$ cat src/rtl/regfile_nr.sv
// Multi-port register file: one synchronous write port, two combinational read ports,
// hardwired-zero register. Define REGFILE_BYPASS_EN to forward same-cycle writes to the read ports.
module regfile_nr #(
    parameter int WIDTH    = 64,
    parameter int DEPTH    = 32,
    parameter int ZERO_REG = 31,
    parameter int AW       = $clog2(DEPTH)
) (
    input  logic             clk,
    input  logic             reset,
    input  logic             write_enable,
    input  logic [AW-1:0]    write_reg,
    input  logic [WIDTH-1:0] write_data,
    input  logic [AW-1:0]    read_reg1,
    input  logic [AW-1:0]    read_reg2,
    output logic [WIDTH-1:0] read_data1,
    output logic [WIDTH-1:0] read_data2
);

    localparam logic [AW:0]   DEPTH_L = (AW+1)'(DEPTH);
    localparam logic [AW-1:0] ZERO_L  = AW'(ZERO_REG);

    logic [WIDTH-1:0] regs_r [DEPTH];
    logic             write_hit_s;

    // An index is live only when it addresses real storage other than the zero register.
    function automatic logic idx_live(input logic [AW-1:0] idx);
        return ({1'b0, idx} < DEPTH_L) && (idx != ZERO_L);
    endfunction

    // Dead indices read as zero so the stored zero-register slot is never observable.
    function automatic logic [WIDTH-1:0] rd_mux(input logic [AW-1:0] idx);
        logic [WIDTH-1:0] val_s;
        val_s = {WIDTH{1'b0}};
        if (idx_live(idx)) begin
            val_s = regs_r[idx];
        end else begin
            val_s = {WIDTH{1'b0}};
        end
        return val_s;
    endfunction

    // Qualify the write strobe against the zero register and out-of-range indices.
    always_comb begin
        write_hit_s = 1'b0;
        if (write_enable && idx_live(write_reg)) begin
            write_hit_s = 1'b1;
        end else begin
            write_hit_s = 1'b0;
        end
    end

    // Storage update; reset clears everything and overrides any pending write.
    always_ff @(posedge clk or posedge reset) begin
        if (reset) begin
            for (int i = 0; i < DEPTH; i++) begin
                regs_r[i] <= {WIDTH{1'b0}};
            end
        end else begin
            for (int i = 0; i < DEPTH; i++) begin
                if (write_hit_s && (write_reg == AW'(i))) begin
                    regs_r[i] <= write_data;
                end
            end
        end
    end

    // Combinational read ports with optional same-cycle write forwarding.
    always_comb begin
        read_data1 = {WIDTH{1'b0}};
        read_data2 = {WIDTH{1'b0}};
`ifdef REGFILE_BYPASS_EN
        if (write_hit_s && !reset && (read_reg1 == write_reg)) begin
            read_data1 = write_data;
        end else begin
            read_data1 = rd_mux(read_reg1);
        end
        if (write_hit_s && !reset && (read_reg2 == write_reg)) begin
            read_data2 = write_data;
        end else begin
            read_data2 = rd_mux(read_reg2);
        end
`else
        read_data1 = rd_mux(read_reg1);
        read_data2 = rd_mux(read_reg2);
`endif
    end

endmodule
$ cat config.mk
export PLATFORM = asap7
export DESIGN_NAME = regfile_nr
export DESIGN_NICKNAME = d
export VERILOG_FILES = /design/src/rtl/regfile_nr.sv
export SDC_FILE = /design/constraint.sdc
export NUM_CORES = 2
export LEC_CHECK = 0
export BUFFER_PORTS_ARGS = -buffer_cell BUFx4_ASAP7_75t_R
export CAP_MARGIN = 20
export CORE_ASPECT_RATIO = 1.25
export CORE_UTILIZATION = 30
export CORNER = BC
export CTS_CLUSTER_SIZE = 14
export DETAILED_ROUTE_END_ITERATION = 12
export MAX_ROUTING_LAYER = M5
export PLACE_DENSITY_LB_ADDON = 0.3
export SYNTH_ARGS = -nofsm -noshare
export SYNTH_HDL_FRONTEND = slang
export SYNTH_SLANG_ARGS = --single-unit
$ cat constraint.sdc
# times in ps, capacitances in fF
create_clock -name clk -period 5380 [get_ports clk]
set_input_delay 269 -clock clk [delete_from_list [all_inputs] [get_ports clk]]
set_output_delay 269 -clock clk [all_outputs]
set_load 1 [all_outputs]
==> out/metrics.yaml <==
drive_above_1_share_pct: 32.4
finClkSkew_ps: 0
boundaryPins: 210
period_share_pct: 20.8
postLayoutCoreUtil_pct: 32.2
insertion_delay_ps: 112
max_cap_viol_count: 0
setup_viol: 0
numPortBuffers: 209
cts_setup_buffers: 0
critical_path_class: "input pin to output port"
synth_top_flop_cell: "DFFASRHQNx1"
power.density_nw_per_um2: 1000
status: "complete, but fails checks"
p_leak_nw: 1060
clock.fmax_mhz: 894
wl_um: 66600
period_minus_slack_ps: 1119
grt_usage_pct: 15.2
clockBufferDepth: 4
die_h_um: 90.0
drv_slew: 157
rsz0062_at_grt: "no"
synth_comb_area_leader: "compound AO/OA/AOI/OAI gates"
drc_errors: 0
firstDrtPassIters: 6
layout_common_cells: "NAND2x1, OA21x2, DFFASRHQNx1, TIEHIx1, OA211x2"
yosys.area_share.simple_pct: 20.3
end_kind: "output port"
grt_max_degree: 132
cp_data_arrival_time_ps: 850
syn_area_um2: 1860
grt_pass1_vias: 122000
rows: 325
largest_reg_flops: 1984
largest_register: "regs_r"
ant_nets: 0
slew_headroom_pct: -20.2
grt_pass1_wl_um: 89900
synth-xor-area-share_pct: 0
path_clk_slew_ps: 10
syn_inst: 13900
htreeDepth: 4
final_common_cell: "NAND2x1"
antenna_cells: 0
layout.cells.non_filler: 16000
hold_violations: 0
cts_hold_buf: 0
synth-compound-area-share_pct: 30.9
path_max_fanout: 118
yosys.area_share.adder_pct: 0
yosysTopAreaCell: "DFFASRHQNx1"
hold_class: "flop to flop"
synth_area_leaders: "DFFASRHQNx1, NAND2x1, OA21x2"
reg_top3: "regs_r (1984)"
startpoint_type: "input pin"
cp.required_ps: 5111
avgSynthCellArea_um2: 0.134
start_util_pct: 30.1
dr_total_vias: 149000
wl_per_cell_um: 4.16
violations: "slew limit"
ys_seq_elements: 1984
yosysSeqAreaShare_pct: 40.5
cts_inserted_buffers: 163
synth_cell_types: 37
async_flop_share_pct: 100
drt_iter0_drc: 4184
vias_per_cell: 9.30
cts_tree: "done"
core_area_um2: 6170
hpwl_um: 36800
die_w_um: 72.4
cts-root-buf: "BUFx24"
final_nets: 15100
dieArea_um2: 6520
irDropWorstVdd_mv: 0.431
dpl.cell_count: 15800
synth_top_area_share_pct: 40.5
gp_congestion: 0.623
syn2layout_area_growth_pct: 7.04
post_cts_resized: 0
grt.overflow.total: 0
tns_ps: 0
yosys_warnings: 1
clock-sinks: 1984
worstMarginPinSlew_ps: 384
[final cells by class]
type                       count  area [um^2]
fill                       28400         4180
clock buffer                 167         72.5
sequential                  1984          752
tie                         1984         86.8
inverter                    1020         45.1
timing repair buffer         458         50.0
tap                          977         28.5
multi-input combinational   9428          954
clock inverter                 4        0.583
[Yosys cell counts (all sizes together), types with 2 or more instances]
library cell  count
OA31             84
AOI22            12
OAI21            53
AOI221          141
DFFASRHQN      1984
AND3             87
AO22              2
NAND2          3004
OR2              80
AND4              4
AO221           148
NOR2             59
OA211          1455
AOI21            24
AO21            942
OA21           2044
AO33             22
AOI211           58
AND2            442
OA33              2
AO211             2
BUF            1484
OR3             610
OAI22             8
AO31             33
OA22             25
OR4              19
OA222             3
AO32             62
INV            1020
OR5               3
[power breakdown]
group          switching [mW]  leakage (nW)  total [mW]  internal [mW]
registers               0.109           247       0.779          0.670
clock network           0.223          76.2       0.633          0.410
logic                   0.254           738       0.583          0.328
[metrics by stage]
stage	hold WS, ps	setup WS (ps)	area (um^2)	power [mW]
after global placement	47.8	4371	1910	1.36
after detailed placement	47.7	4362	1910	1.36
after CTS	48.3	4351	1990	1.99
after floorplan	46.9	1259	1950	1.41
after global routing	49.0	4283	1990	2.04
final	48.3	4261	1990	1.99
[path summary, 6_finish.rpt]
kind                                         startpoint                  endpoint  slack [ps]  cells after the start
min in group asynchronous                         reset   regs_r[310]$_DFFE_PP0P_         181                      2
worst min-delay path            regs_r[745]$_DFFE_PP0P_   regs_r[745]$_DFFE_PP0P_          48                      2
worst max register to register  regs_r[127]$_DFFE_PP0P_   regs_r[127]$_DFFE_PP0P_        5280                      2
max in group asynchronous                         reset  regs_r[1614]$_DFFE_PP0P_        4670                      7
worst max-delay path                       read_reg2[0]            read_data2[17]        4261                      9
worst min register to register  regs_r[745]$_DFFE_PP0P_   regs_r[745]$_DFFE_PP0P_          48                      2
[layer usage]
layer,track usage [%],vias up,wire length (um)
M5,1.18,0,978
M2,27.4,89100,24000
M7,-,-,0
M4,4.57,717,9570
M3,23.9,11400,32000
M1,-,47800,-
M6,-,0,0
[cell families (layout without fill, tap and decap cells)]
kind of cell | Yosys count | count (layout)
compound gates | 5120 | 5120
flops | 1984 | 1984
simple gates | 4308 | 4308
buf+inv | 2504 | 1649
other cells | 1 | 1984
[worst max-delay path: stages]
cell and delay (ps):
BUFx12 24, BUFx6f 45, BUFx3 66, BUFx6f 49, OA211x2 90, OR3x1 22, OA211x2 27, OA31x2 19
BUFx4 20
(Power assumes the default switching activity.)
